**config.mk**
```make
export PLATFORM = asap7
export DESIGN_NAME = adc_frame_ctrl
export DESIGN_NICKNAME = d
export VERILOG_FILES = /design/src/rtl/adc_frame_ctrl.sv
export SDC_FILE = /design/constraint.sdc
export NUM_CORES = 1
export LEC_CHECK = 0
export ABC_AREA = 0
export BUFFER_PORTS_ARGS = -buffer_cell BUFx3_ASAP7_75t_R
export CAP_MARGIN = 20
export CORE_ASPECT_RATIO = 0.8
export CORE_MARGIN = 1
export CORE_UTILIZATION = 52
export CORNER = WC
export CTS_CLUSTER_SIZE = 28
export DETAILED_ROUTE_END_ITERATION = 8
export PLACE_DENSITY = 0.86
export RECOVER_POWER = 100
export SYNTH_ARGS = -nofsm -noshare
export SYNTH_HDL_FRONTEND = slang
export SYNTH_SLANG_ARGS = --single-unit
```
**constraint.sdc**
```tcl
# times in ps, capacitances in fF
create_clock -name i_clk -period 360 [get_ports i_clk]
set_clock_uncertainty 10 [all_clocks]
set_input_delay 18 -clock i_clk [delete_from_list [all_inputs] [get_ports i_clk]]
set_output_delay 18 -clock i_clk [all_outputs]
set_load 1 [all_outputs]
```
**src/rtl/adc_frame_ctrl.sv**
```systemverilog
// Frame master for a 16-SCLK serial 12-bit ADC: CS/SCLK/DIN generation at a fixed sample rate.
// Optional build macro ADC_SCAN_EN: auto-scan channels 0..NUM_CH-1 instead of using i_chan_sel.
module adc_frame_ctrl #(
  parameter int unsigned CLK_DIV       = 4,
  parameter int unsigned SAMPLE_PERIOD = 1000,
  parameter int unsigned NUM_CH        = 8
) (
  input  logic       i_clk,
  input  logic       i_rst_n,
  input  logic       i_enable,
  input  logic [2:0] i_chan_sel,
  output logic       o_adc_cs_n,
  output logic       o_adc_sclk,
  output logic       o_adc_din,
  output logic       o_sclk_rise,
  output logic       o_frame_active,
  output logic       o_frame_done,
  output logic [2:0] o_cur_chan,
  output logic [2:0] o_data_chan
);

  localparam int unsigned CntW = (CLK_DIV > 1) ? $clog2(CLK_DIV) : 1;
  localparam int unsigned TmrW = $clog2(SAMPLE_PERIOD);
  localparam logic [CntW-1:0] CntMax = CntW'(CLK_DIV - 1);
  localparam logic [TmrW-1:0] TmrMax = TmrW'(SAMPLE_PERIOD - 1);

  if (CLK_DIV < 1 || SAMPLE_PERIOD < 36 * CLK_DIV || NUM_CH < 1 || NUM_CH > 8) begin : g_bad_cfg
    $error("adc_frame_ctrl: illegal parameter combination");
  end

  typedef enum logic [1:0] {StIdle, StSetup, StShift, StHold} state_e;

  state_e          r_state, w_state_nxt;
  logic [CntW-1:0] r_cnt, w_cnt_nxt;
  logic [4:0]      r_half, w_half_nxt;
  logic [TmrW-1:0] r_timer, w_timer_nxt;
  logic            r_cs_n, w_cs_n_nxt;
  logic            r_sclk, w_sclk_nxt;
  logic            r_din, w_din_nxt;
  logic            r_sclk_rise, w_sclk_rise_nxt;
  logic            r_frame_done, w_frame_done_nxt;
  logic [2:0]      r_cur_chan, w_cur_chan_nxt;
  logic [2:0]      r_data_chan, w_data_chan_nxt;
  logic            w_tick;
  logic            w_lvl_end;
  logic [2:0]      w_new_chan;

`ifdef ADC_SCAN_EN
  localparam logic [2:0] ScanLast = 3'(NUM_CH - 1);
  logic [2:0] r_scan_idx, w_scan_idx_nxt;
  assign w_new_chan = r_scan_idx;
`else
  assign w_new_chan = i_chan_sel;
`endif

  // Frame bit k as shifted on falling edge k; address sits in bits 2..4, MSB first.
  function automatic logic frame_bit(input logic [3:0] k, input logic [2:0] ch);
    unique case (k)
      4'd2:    frame_bit = ch[2];
      4'd3:    frame_bit = ch[1];
      4'd4:    frame_bit = ch[0];
      default: frame_bit = 1'b0;
    endcase
  endfunction

  assign w_tick      = (r_timer == TmrMax);
  assign w_lvl_end   = (r_cnt == CntMax);
  assign w_timer_nxt = w_tick ? '0 : r_timer + TmrW'(1);

  always_comb begin
    w_state_nxt      = r_state;
    w_cnt_nxt        = r_cnt;
    w_half_nxt       = r_half;
    w_cs_n_nxt       = r_cs_n;
    w_sclk_nxt       = r_sclk;
    w_din_nxt        = r_din;
    w_sclk_rise_nxt  = 1'b0;
    w_frame_done_nxt = 1'b0;
    w_cur_chan_nxt   = r_cur_chan;
    w_data_chan_nxt  = r_data_chan;
`ifdef ADC_SCAN_EN
    w_scan_idx_nxt   = r_scan_idx;
`endif
    unique case (r_state)
      StIdle: begin
        w_cs_n_nxt = 1'b1;
        w_sclk_nxt = 1'b1;
        if (w_tick && i_enable) begin
          w_state_nxt     = StSetup;
          w_cs_n_nxt      = 1'b0;
          w_cnt_nxt       = '0;
          w_data_chan_nxt = r_cur_chan;
          w_cur_chan_nxt  = w_new_chan;
`ifdef ADC_SCAN_EN
          w_scan_idx_nxt  = (r_scan_idx == ScanLast) ? 3'd0 : r_scan_idx + 3'd1;
`endif
        end
      end
      StSetup: begin
        w_cnt_nxt = r_cnt + CntW'(1);
        if (w_lvl_end) begin
          w_state_nxt = StShift;
          w_cnt_nxt   = '0;
          w_half_nxt  = '0;
          w_sclk_nxt  = 1'b0;
          w_din_nxt   = frame_bit(4'd0, r_cur_chan);
        end
      end
      StShift: begin
        w_cnt_nxt = r_cnt + CntW'(1);
        if (w_lvl_end) begin
          w_cnt_nxt  = '0;
          w_half_nxt = r_half + 5'd1;
          if (!r_half[0]) begin
            w_sclk_nxt      = 1'b1;
            w_sclk_rise_nxt = 1'b1;
          end else if (r_half == 5'd31) begin
            w_state_nxt = StHold;
          end else begin
            w_sclk_nxt = 1'b0;
            w_din_nxt  = frame_bit(r_half[4:1] + 4'd1, r_cur_chan);
          end
        end
      end
      StHold: begin
        w_cnt_nxt = r_cnt + CntW'(1);
        if (w_lvl_end) begin
          w_state_nxt      = StIdle;
          w_cnt_nxt        = '0;
          w_cs_n_nxt       = 1'b1;
          w_din_nxt        = 1'b0;
          w_frame_done_nxt = 1'b1;
        end
      end
      default: w_state_nxt = StIdle;
    endcase
  end

  always_ff @(posedge i_clk) begin
    if (!i_rst_n) begin
      r_state      <= StIdle;
      r_cnt        <= '0;
      r_half       <= '0;
      r_timer      <= '0;
      r_cs_n       <= 1'b1;
      r_sclk       <= 1'b1;
      r_din        <= 1'b0;
      r_sclk_rise  <= 1'b0;
      r_frame_done <= 1'b0;
      r_cur_chan   <= '0;
      r_data_chan  <= '0;
`ifdef ADC_SCAN_EN
      r_scan_idx   <= '0;
`endif
    end else begin
      r_state      <= w_state_nxt;
      r_cnt        <= w_cnt_nxt;
      r_half       <= w_half_nxt;
      r_timer      <= w_timer_nxt;
      r_cs_n       <= w_cs_n_nxt;
      r_sclk       <= w_sclk_nxt;
      r_din        <= w_din_nxt;
      r_sclk_rise  <= w_sclk_rise_nxt;
      r_frame_done <= w_frame_done_nxt;
      r_cur_chan   <= w_cur_chan_nxt;
      r_data_chan  <= w_data_chan_nxt;
`ifdef ADC_SCAN_EN
      r_scan_idx   <= w_scan_idx_nxt;
`endif
    end
  end

  assign o_adc_cs_n     = r_cs_n;
  assign o_adc_sclk     = r_sclk;
  assign o_adc_din      = r_din;
  assign o_sclk_rise    = r_sclk_rise;
  assign o_frame_active = ~r_cs_n;
  assign o_frame_done   = r_frame_done;
  assign o_cur_chan     = r_cur_chan;
  assign o_data_chan    = r_data_chan;

endmodule

```
; Word level (Yosys, flattened, before mapping)
; Index checks and enable logic that the tools add are counted.
[totals]
register_bits = 30
in_bits = 6
elab_cells = 80
out_inout_bits = 12
[classes]
reduce_logical = 17
muxes = 28
n_eq_ne = 18
addsub = 4
bitwise_logic = 2
[op_table]
columns = op, count
row1 = $mux W2, 8
row2 = $ne A2 B2 Y1 const B, 7
row3 = $mux W1, 11
row4 = $add A10 B1 Y10 const B, 1
row5 = $eq A10 B10 Y1 const B, 1
row6 = $mux W5, 2
row7 = $pmux W5 S2, 1
row8 = $eq A4 B2 Y1 const B, 2
row9 = $pmux W2 S4, 1
row10 = $eq A2 B2 Y1 const B, 3
row11 = $pmux W1 S3, 2
row12 = $reduce_and A2 Y1, 3
row13 = $reduce_and A3 Y1, 2
row14 = $reduce_and A6 Y1, 1
row15 = $reduce_bool A2 Y1, 3
row16 = $add A5 B1 Y5 const B, 1
row17 = $eq A5 B5 Y1 const B, 1
row18 = $reduce_and A5 Y1, 1
row19 = $add A4 B1 Y4 const B, 1
row20 = $eq A4 B3 Y1 const B, 1
row21 = $pmux W1 S2, 2
row22 = $pmux W2 S2, 1
row23 = $reduce_and A4 Y1, 1
row24 = $reduce_or A2 Y1, 2
row25 = 9 further kinds, 10

; Logic depth before layout (Yosys ltp)
; Gate-level depths: netlist of the first run.
[depth]
word_depth = 7
ltp_mapped = 6
mapped_depth_nobuf = 4

; Worst setup path before layout of the first run
; OpenSTA, ideal clock, no wires.
[synth_timing]
path_kind = register to register
start = register r_timer[0]
end = register r_timer[9]
setup_ps = 28.3
synth_period_minus_slack_ps = 404.2
required_time_ps = 321.7
path_buffers = 0
path_slack_ps = -44.2
stages_incl_launch_ff = 5
arrival_ps = 366.0
cell_sequence = DFFHQNx1 > OR5x1 > OR5x1 > XOR2x2 > AND2x2
[synth_via]
elab_chain_cells = 2
word_cells_on_any_way = 3
cone_classes = add/sub (1) / eq/ne (1) / reduce/logical (1)
[synth_lines]
columns = item, line_no
row1 = "start, declared", 36  ; logic [TmrW-1:0] r_timer, w_timer_nxt;
row2 = "start signal, assigned", 159  ; r_timer <= w_timer_nxt;
row3 = branches (longest 2 deep; another with $add A10 B1 Y10), --
; Several ways; the timed one is not identified.
; A chain may end at the register's enable or synchronous reset.

; Worst setup path after layout of the first run
[layout_timing]
start = register r_timer[1]
end = register r_timer[8]
; The elaborated chain is that of the path after synthesis.

==> results of run 1 <==
==> layout by cell type, fill, tap and decap left out <==
master and n:
BUFx2 44, DFFHQNx1 30, INVx1 16, NAND2x1 14, AND3x1 12, AO21x1 10, OA211x2 10, OR3x1 9
AND2x2 7, BUFx3 7, OA21x2 6, NOR2x1 5, OR2x2 4, OAI21x1 3, XOR2x2 3, OR5x1 3
AOI21x1 3, OR4x1 3, BUFx4f 3, NOR3x1 2, AND5x2 2, XNOR2x2 2, AND4x1 2, AND5x1 2
NAND2x2 1, OR5x2 1, OR4x2 1, NAND3x1 1
==> how the worst min path moves through the flow <==
stage | endpoint | cells after the start | slack (ps) | from
after global placement | o_cur_chan[2] | 2 | 62 | i_chan_sel[2]
after global routing | o_cur_chan[0] | 4 | 24 | i_chan_sel[0]
after CTS | o_cur_chan[0] | 3 | 0.6 | i_chan_sel[0]
final | o_cur_chan[0] | 4 | 27 | i_chan_sel[0]
after floorplan | r_state[0] | 2 | 51 | i_rst_n
after detailed placement | o_cur_chan[1] | 2 | 63 | i_chan_sel[1]
==> registers in the layout, indices dropped and copies added (netlist names) <==
register and flops:
r_cnt 2, o_sclk_rise 1, o_adc_sclk 1, r_timer 10
o_data_chan 3, o_adc_din 1, o_frame_done 1, r_half 5
o_adc_cs_n 1, o_cur_chan 3, r_state 2
==> metrics by stage <==
step	power (W)	setup slack [ps]
5_1_grt	0.0001375	-18.15
4_1_cts	0.0001338	-6.767
3_3_place_gp	0.00008745	7.988
6_report	0.0001346	-7.901
3_5_place_dp	0.00008763	-3.335
2_1_floorplan	0.00008564	-38.95
==> routing by layer <==
layer / GRT usage / part of all wire / vias up
M1: - / - / 647
M5: 0.02934 / 0.024 / 0
M3: 0.1451 / 0.49 / 78
M6: 0 / 0 / 0
M2: 0.1564 / 0.40 / 880
M4: 0.02716 / 0.078 / 12
M7: 0 / 0 / -
==> cell type report <==
class / count / share of cell area
Tap cell: 40 / 0.04494
Timing Repair Buffer: 46 / 0.1331
Inverter: 16 / 0.02697
Multi-Input combinational cell: 106 / 0.4303
Clock buffer: 8 / 0.02753
Sequential cell: 30 / 0.3371
==> kinds of logic after synthesis <==
logic type,share of synthesized area
AO/OA/AOI/OAI,0.1572
flip-flops,0.4101
AND/OR/NAND/NOR,0.3069
buffers and inverters,0.08817
XOR/XNOR,0.03759
==> report_power, final <==
group | internal [W] | leakage [nW] | switching (W)
Clock | 0.0000228 | 10.4 | 0.0000262
Sequential | 0.0000779 | 77.6 | 0.000000375
Combinational | 0.00000370 | 258 | 0.00000332
==> critical path, delay by kind of cell (launching register included) <==
kind,cells,cell delay [ps]
AND/OR/NAND/NOR,4,208
buffers and inverters,1,36
flip-flops,1,91
==> repair_timing <==
item                       4_1_cts  5_1_grt
pin swaps                        3        4
resized for setup                0        2
hold endpoints to repair        12        4
setup buffers                    1        0
setup endpoints to repair        2       12
hold buffers                     4        4
gates cloned                     0        1
==> impl_metrics.yaml, run 1 <==
clocking:
  clock_latency_ps: 75
  cts_tree: "built"
  cts_inserted_buffers: 5
  cts.sinks: 30
  cts_max_level: 2
  clk_pin_slew_ps: 45
  root_buffer: "BUFx2"
  cts_buffer_depth: 2
synthesis:
  synth_common_cells: "30 x DFFHQNx1, 16 x INVx1, 15 x NAND2x1"
  synth.net_count: 171
  yosysWarnings: 1
  syn_avg_cell_area_um2: 0.1293
  synth_ff_type: "DFFHQNx1"
  synthMostInstantiatedCell: "DFFHQNx1"
  synth_top_area_cell: "DFFHQNx1"
  ys_seq_elements: 30
  yosysSeqAreaShare: 0.4101
  syn_inst: 165
  async_flop_share: 0
  yosysTopAreaCellShare: 0.4101
  synth.distinct_cells: 27
  syn_area_um2: 21.33
  synth_area_leaders: "DFFHQNx1 41%, NAND2x1 6.2%, OA211x2 5.5%"
routing:
  wirelength_m2_um: 166
  wire_per_inst_um: 1.675
  m3WireLength_um: 203
  route.detailed.drc: 0
  drtIter0Drc: 14
  wl_m4_um: 32
  vias: 1617
  drt_wl_total_um: 412
  first_pass_iters: 2
  ant_nets: 0
  viasPerCell: 6.573
global_routing:
  grt_usage: 0.07311
  grt_pass1_wl_um: 648
  grt_remaining_overflow: 0
  grt_max_degree: 21
  grt_pass1_vias: 1474
worst_setup_path:
  worstSetupStartpoint: "r_timer[1]"
  r2r_end: "r_timer[8]"
  critPathRequiredTime_ps: 403
  reg2regPathDepth: 5
  crit_arrival_ps: 411
  r2r_slack_ps: -8
  crit_type: "reg2reg"
  worstPathCellList: "OR5x1, BUFx3, OR4x1, NAND2x1, AND3x1"
  r2r_start: "r_timer[1]"
  worstSetupEndpoint: "r_timer[8]"
  end_kind: "flip-flop"
  critPathMaxStageDelay_ps: 91
  crit_path_start_kind: "flip-flop"
  crit_fanout: 3
  cp_slowest_cell: "DFFHQNx1"
floorplanning:
  start_util: 0.5542
  fp.dieH_um: 7.728
  num_rows: 20
  core_area_um2: 38.49
  fp.dieW_um: 9.160
  io_pins: 18
  fp.dieArea_um2: 70.79
flow_run:
  cap_violations: 0
sta:
  fin_crit_sh: 1.022
  setup_tns_ps: -14.51
  tightest_slew_ps: 111.7
  setup_viol: 3
  hold_viol: 0
  slew_headroom: 0.6509
  whs_ps: 27.50
  worst_slack_ps: -7.901
  final_max_slew_viol_count: 0
  clock.fmax_mhz: 2718
  rsz0062_at_grt: "yes"
  period_needed_ps: 367.9
finish:
  nNetsFinal: 211
  synthToLayoutAreaGrowth_pct: 21.67
  fin_util: 0.6742
  drive_gt1_frac: 0.4417
  nFillCells: 196
  n_antenna_cell: 0
  multi_input_area_um2: 11.17
  fin_cells: 246
  regArea_um2: 8.748
  stdcell_area_um2: 25.95
power:
  power_density_nw_per_um2: 5187
  p_leak_nw: 346.0
  peakVddDrop_mv: 1.623
place:
  placed_area_um2: 24.45
  hpwl_um: 283.4
  portBuffers: 17
  gp_congestion: 0.4943
  placed_cells: 228
run_status:
  status: "finished, violations left"
  violations: "negative setup slack"
min_path:
  worstHoldPathType: "in2reg"
Note: power is estimated with default switching activity, not from simulation.
==> run 2, diff against run 1 <==
- CORE_UTILIZATION: 52 -> 55
- PLACE_DENSITY: 0.86 -> 0.87
- clock period: 360 -> 350 ps (I/O delays scaled with it)
==> run 2 against run 1 <==
  * The run still ends with negative setup slack unresolved
  * Sequential power increased by 2.8%
  * Clock power grew 9.2%
  * First-iteration DRC count increased to 2.5 times the previous value
  * Routed wire length fell by 3.6%
  * Clock-buffer cell count is the same
  * Core utilization up 4.2 points
  * Flip-flop and latch count stayed put
  * Die area decreased by 4.2%
  * Highest routed layer unchanged
==> impl_metrics.yaml, run 2 (synthesized netlist as in run 1, its figures left out) <==
sta:
  hold_viol: 0
  setup_viol: 6
  rsz0062_at_grt: "yes"
  tightest_slew_ps: 74.84
  period_needed_ps: 360.8
  worst_slack_ps: -10.79
  clock.fmax_mhz: 2772
  whs_ps: 12.77
  fin_crit_sh: 1.031
  slew_headroom: 0.7661
  final_max_slew_viol_count: 0
clocking:
  clk_pin_slew_ps: 43
  cts_max_level: 2
  cts_tree: "built"
  clock_latency_ps: 76
  cts_buffer_depth: 2
  root_buffer: "BUFx2"
  cts_inserted_buffers: 5
  cts.sinks: 30
power:
  power_density_nw_per_um2: 5307
  p_leak_nw: 362.2
  peakVddDrop_mv: 1.911
global_routing:
  grt_max_degree: 13
  grt_pass1_vias: 1484
  grt_usage: 0.07759
  grt_pass1_wl_um: 662
  grt_remaining_overflow: 0
finish:
  nFillCells: 160
  final_cell_mix: "50 x BUFx2, 30 x DFFHQNx1, 16 x INVx1"
  layout_commonest_cell: "BUFx2"
  multi_input_area_um2: 11.36
  reg.largest.list: "r_timer (10), r_half (5)"
  nNetsFinal: 218
  top_register: "r_timer"
  fin_cells: 253
  synthToLayoutAreaGrowth_pct: 25.29
  regArea_um2: 8.748
  n_antenna_cell: 0
  drive_gt1_frac: 0.4695
  largest_reg_flops: 10
run_status:
  status: "finished, violations left"
  violations: "negative setup slack"
floorplanning:
  start_util: 0.5715
  io_pins: 18
  num_rows: 20
  fp.dieH_um: 7.570
  fp.dieW_um: 8.962
  core_area_um2: 37.32
  fp.dieArea_um2: 67.84
worst_setup_path:
  crit_path_start_kind: "flip-flop"
  cp_slowest_cell: "DFFHQNx1"
  worstPathCellList: "OR5x1, BUFx3, OR4x1, NAND2x1, AND3x1"
  critPathMaxStageDelay_ps: 91
  end_kind: "flip-flop"
  critPathRequiredTime_ps: 394
  crit_fanout: 4
  crit_buf_inv: 1
  crit_type: "reg2reg"
  crit_family: "simple AND/OR/NAND/NOR gates"
  crit_arrival_ps: 405
min_path:
  worstHoldPathType: "in2reg"
routing:
  ant_nets: 0
  viasPerCell: 6.545
  drtIter0Drc: 35
  route.detailed.drc: 0
  wire_per_inst_um: 1.569
  m3WireLength_um: 190
  first_pass_iters: 3
  wl_m4_um: 46
  drt_wl_total_um: 397
  wirelength_m2_um: 152
  vias: 1656
place:
  portBuffers: 17
  hpwl_um: 273.4
  placed_cells: 230
  gp_congestion: 0.5060
flow_run:
  cap_violations: 0
run 2: cell count changes in the layout (fill, tap and decap cells not counted), sizes merged:
cell	change
BUF	+7
run 2: where the power goes:
group          leakage [nW]  switching (W)   total [W]  internal [W]
clock network          11.8      0.0000266   0.0000535     0.0000269
logic                   273     0.00000367  0.00000777    0.00000382
registers              77.6    0.000000360   0.0000806     0.0000801
run 2: final timing paths:
check / depth (start not counted) / startpoint / to / slack, ps
setup / recovery: 5 / r_timer[1] / r_timer[8] / -11
hold reg to reg: 2 / o_adc_cs_n / o_adc_cs_n / 112
hold / removal: 4 / i_rst_n / o_adc_cs_n / 13
setup reg to reg: 5 / r_timer[1] / r_timer[8] / -11
run 2: metrics by stage:
| stage | TNS (ps) | setup WS, ps | total power [W] | utilization | instance area (um^2) |
|---|---|---|---|---|---|
| 2_1_floorplan | -138.9 | -48.95 | 0.00008808 | - | 21.53 |
| 3_3_place_gp | -2.551 | -1.803 | 0.00008993 | 0.6594 | 24.61 |
| 3_5_place_dp | -17.72 | -7.229 | 0.00009007 | 0.6594 | 24.61 |
| 4_1_cts | -22.26 | -12.43 | 0.0001416 | 0.7105 | 26.52 |
| 5_1_grt | -67.45 | -13.00 | 0.0001450 | 0.7160 | 26.73 |
| 6_report | -29.53 | -10.79 | 0.0001418 | 0.7160 | 26.73 |
run 2: final cells by class:
class | instances | share of cell area
flip-flops and latches | 30 | 0.3273
clock buffers | 8 | 0.02837
multi-input cells | 106 | 0.4250
inverters | 16 | 0.02619
well taps | 40 | 0.04364
repair buffers | 53 | 0.1495
run 2: worst min-delay path, cell delays in order:
cell and delay, ps:
BUFx2 19, BUFx3 34, OA211x2 40, NAND2x1 11
run 2: what timing repair did:
action / in CTS / in global routing
setup buffers: 4 / 2
pin swaps: 4 / 5
cloned: 1 / 0
gates resized for setup: 3 / 2
hold buffers: 5 / 3
hold endpoints to repair: 12 / 3
setup endpoints to repair: 10 / 10
run 2: metal layers:
layer,global-route usage,vias up,part of all wire
M3,0.1455,112,0.48
M2,0.1796,874,0.38
M5,0.02235,0,0.018
M4,0.03459,10,0.12
M6,0,0,0
M7,0,-,0
M1,-,660,-
==> run 3, diff against run 2 <==
- PLACE_DENSITY: 0.87 -> 0.77
==> run 3 against run 2 <==
  * The run still ends with negative setup slack unresolved
  * Routed wire length is 6.0% lower
  * Critical path depth fell by 1
  * Cell count fell by 2.0%
  * Power down 0.41%
  * Worst hold slack gained 13 ps
  * First-iteration DRC count shrank 43%
  * Global-route usage is 0.64 points lower
  * Flip-flop and latch count did not move
  * Clock power barely moved
  * Core utilization decreased by 1.4 points
  * Final area shrank 1.9%
  * Non-clock buffer count down 5
  * Critical path type unchanged
==> impl_metrics.yaml, run 3 (synthesized netlist as in run 1, its figures left out) <==
worst_setup_path:
  reg2regPathDepth: 4
  crit_type: "reg2reg"
  crit_arrival_ps: 408
  critPathMaxStageDelay_ps: 88
  worstPathCellList: "OR5x1, OR5x1, XOR2x2, AND2x2"
  crit_path_start_kind: "flip-flop"
  cp_slowest_cell: "DFFHQNx1"
  end_kind: "flip-flop"
  path_common_cell: "OR5x1"
  critPathRequiredTime_ps: 395
  crit_fanout: 2
global_routing:
  grt-busiest-layer: "M2"
  grt_usage: 0.07122
  use_m4: 0.03088
  grt_pass1_vias: 1433
  grtUsagem2: 0.1710
  grt_max_degree: 21
  grt_remaining_overflow: 0
  grt_pass1_wl_um: 604
  grt_use_m3: 0.1239
finish:
  n_antenna_cell: 0
  multi_input_area_um2: 11.23
  nNetsFinal: 213
  drive_gt1_frac: 0.4519
  stdcell_area_um2: 26.21
  largest_reg_flops: 10
  regArea_um2: 8.748
  final_cell_mix: "46 x BUFx2, 30 x DFFHQNx1, 16 x INVx1"
  layout_commonest_cell: "BUFx2"
  top_register: "r_timer"
  nFillCells: 183
  reg.largest.list: "r_timer (10), r_half (5)"
  synthToLayoutAreaGrowth_pct: 22.90
floorplanning:
  start_util: 0.5715
  fp.dieArea_um2: 67.84
  io_pins: 18
  core_area_um2: 37.32
  fp.dieH_um: 7.570
  num_rows: 20
  fp.dieW_um: 8.962
power:
  swShare: 0.2122
  peakVddDrop_mv: 2.230
  p_leak_nw: 351.7
  seq_power_share: 0.570
  comb_power_share: 0.053
  p_int_w: 0.0001109
  power_density_nw_per_um2: 5387
  pwr-share-clk: 0.377
  power.switching_w: 0.00002997
sta:
  whs_ps: 25.88
  tightest_slew_ps: 80.60
  rsz0062_at_grt: "yes"
  fin_crit_sh: 1.039
  slew_headroom: 0.7481
  period_needed_ps: 363.5
  hold_viol: 0
  setup_viol: 3
  final_max_slew_viol_count: 0
  worst_slack_ps: -13.48
  clock.fmax_mhz: 2751
routing:
  m3WireLength_um: 165
  wire_per_inst_um: 1.504
  ant_nets: 0
  viasPerCell: 6.331
  first_pass_iters: 2
  drtIter0Drc: 20
  route.detailed.drc: 0
  drt_wl_total_um: 373
  wirelength_m2_um: 159
  vias: 1570
  wl_m4_um: 38
place:
  gp_congestion: 0.5283
  hpwl_um: 266.8
  portBuffers: 17
  placed_area_um2: 24.54
  pre_cts_ws_ps: -8.494
min_path:
  worstHoldPathType: "in2reg"
  whs_path_depth: 4
run_status:
  status: "finished, violations left"
  violations: "negative setup slack"
flow_run:
  cap_violations: 0
clocking:
  cts.sinks: 30
  cts_tree: "built"
  cts_max_level: 2
  root_buffer: "BUFx2"
  cts_buffer_depth: 2
  clock_latency_ps: 75
  cts_inserted_buffers: 5
  clk_pin_slew_ps: 45
-- run 3: changes by cell type in the layout (fill, tap and decap cells not counted) --
| cell | before | now |
|---|---|---|
| NOR3x2 | 1 | 0 |
| BUFx3 | 9 | 8 |
| NOR3x1 | 1 | 2 |
| BUFx2 | 50 | 46 |
-- run 3: cell type report --
| type | instances | share of cell area |
|---|---|---|
| Clock buffer | 8 | 0.02892 |
| Inverter | 16 | 0.02670 |
| Multi-Input combinational cell | 106 | 0.4283 |
| Sequential cell | 30 | 0.3337 |
| Tap cell | 40 | 0.04449 |
| Timing Repair Buffer | 48 | 0.1379 |
-- run 3: routing by layer --
layer / vias to the layer above / share of wire
M1: 651 / -
M2: 815 / 0.43
M3: 91 / 0.44
M4: 13 / 0.10
M5: 0 / 0.024
M6: 0 / 0
M7: - / 0
-- run 3: power groups by stage --
stage	sequential, W	combinational, W	clock (W)
finish	0.0000805	0.00000745	0.0000532
global route	0.0000805	0.00000777	0.0000558
CTS	0.0000805	0.00000676	0.0000533
detailed placement	0.0000840	0.00000605	0
global placement	0.0000839	0.00000607	0
floorplan	0.0000847	0.00000340	0
-- run 3: what timing repair did --
item,4_1_cts,5_1_grt
endpoints found under the setup margin,10,14
hold endpoints to repair,13,5
cloned,1,0
setup buffers,2,0
pin swaps,5,5
gates resized for setup,2,5
hold buffers,4,4
-- run 3: path summary, 6_finish.rpt --
path,startpoint,to,slack [ps]
setup / recovery,r_timer[2],r_timer[9],-13
hold / removal,i_enable,r_cnt[1],26
setup reg to reg,r_timer[2],r_timer[9],-13
hold reg to reg,r_timer[6],r_timer[6],108
-- run 3: critical path, delay by kind of cell (launching register included) --
kind	cells	cell delay (ps)
and+or+nand+nor	3	192
DFF	1	88
xor gates and xnor gates	1	54
-- run 3: per-stage QoR --
step	instances	setup TNS (ps)	total power (W)	utilization
6_report	248	-27.34	0.0001412	0.7023
5_1_grt	248	-108.4	0.0001441	0.7023
4_1_cts	244	-29.17	0.0001406	0.6988
3_5_place_dp	229	-15.95	0.00009002	0.6574
3_3_place_gp	229	-4.492	0.00008998	0.6574
2_1_floorplan	165	-138.9	0.00008808	-
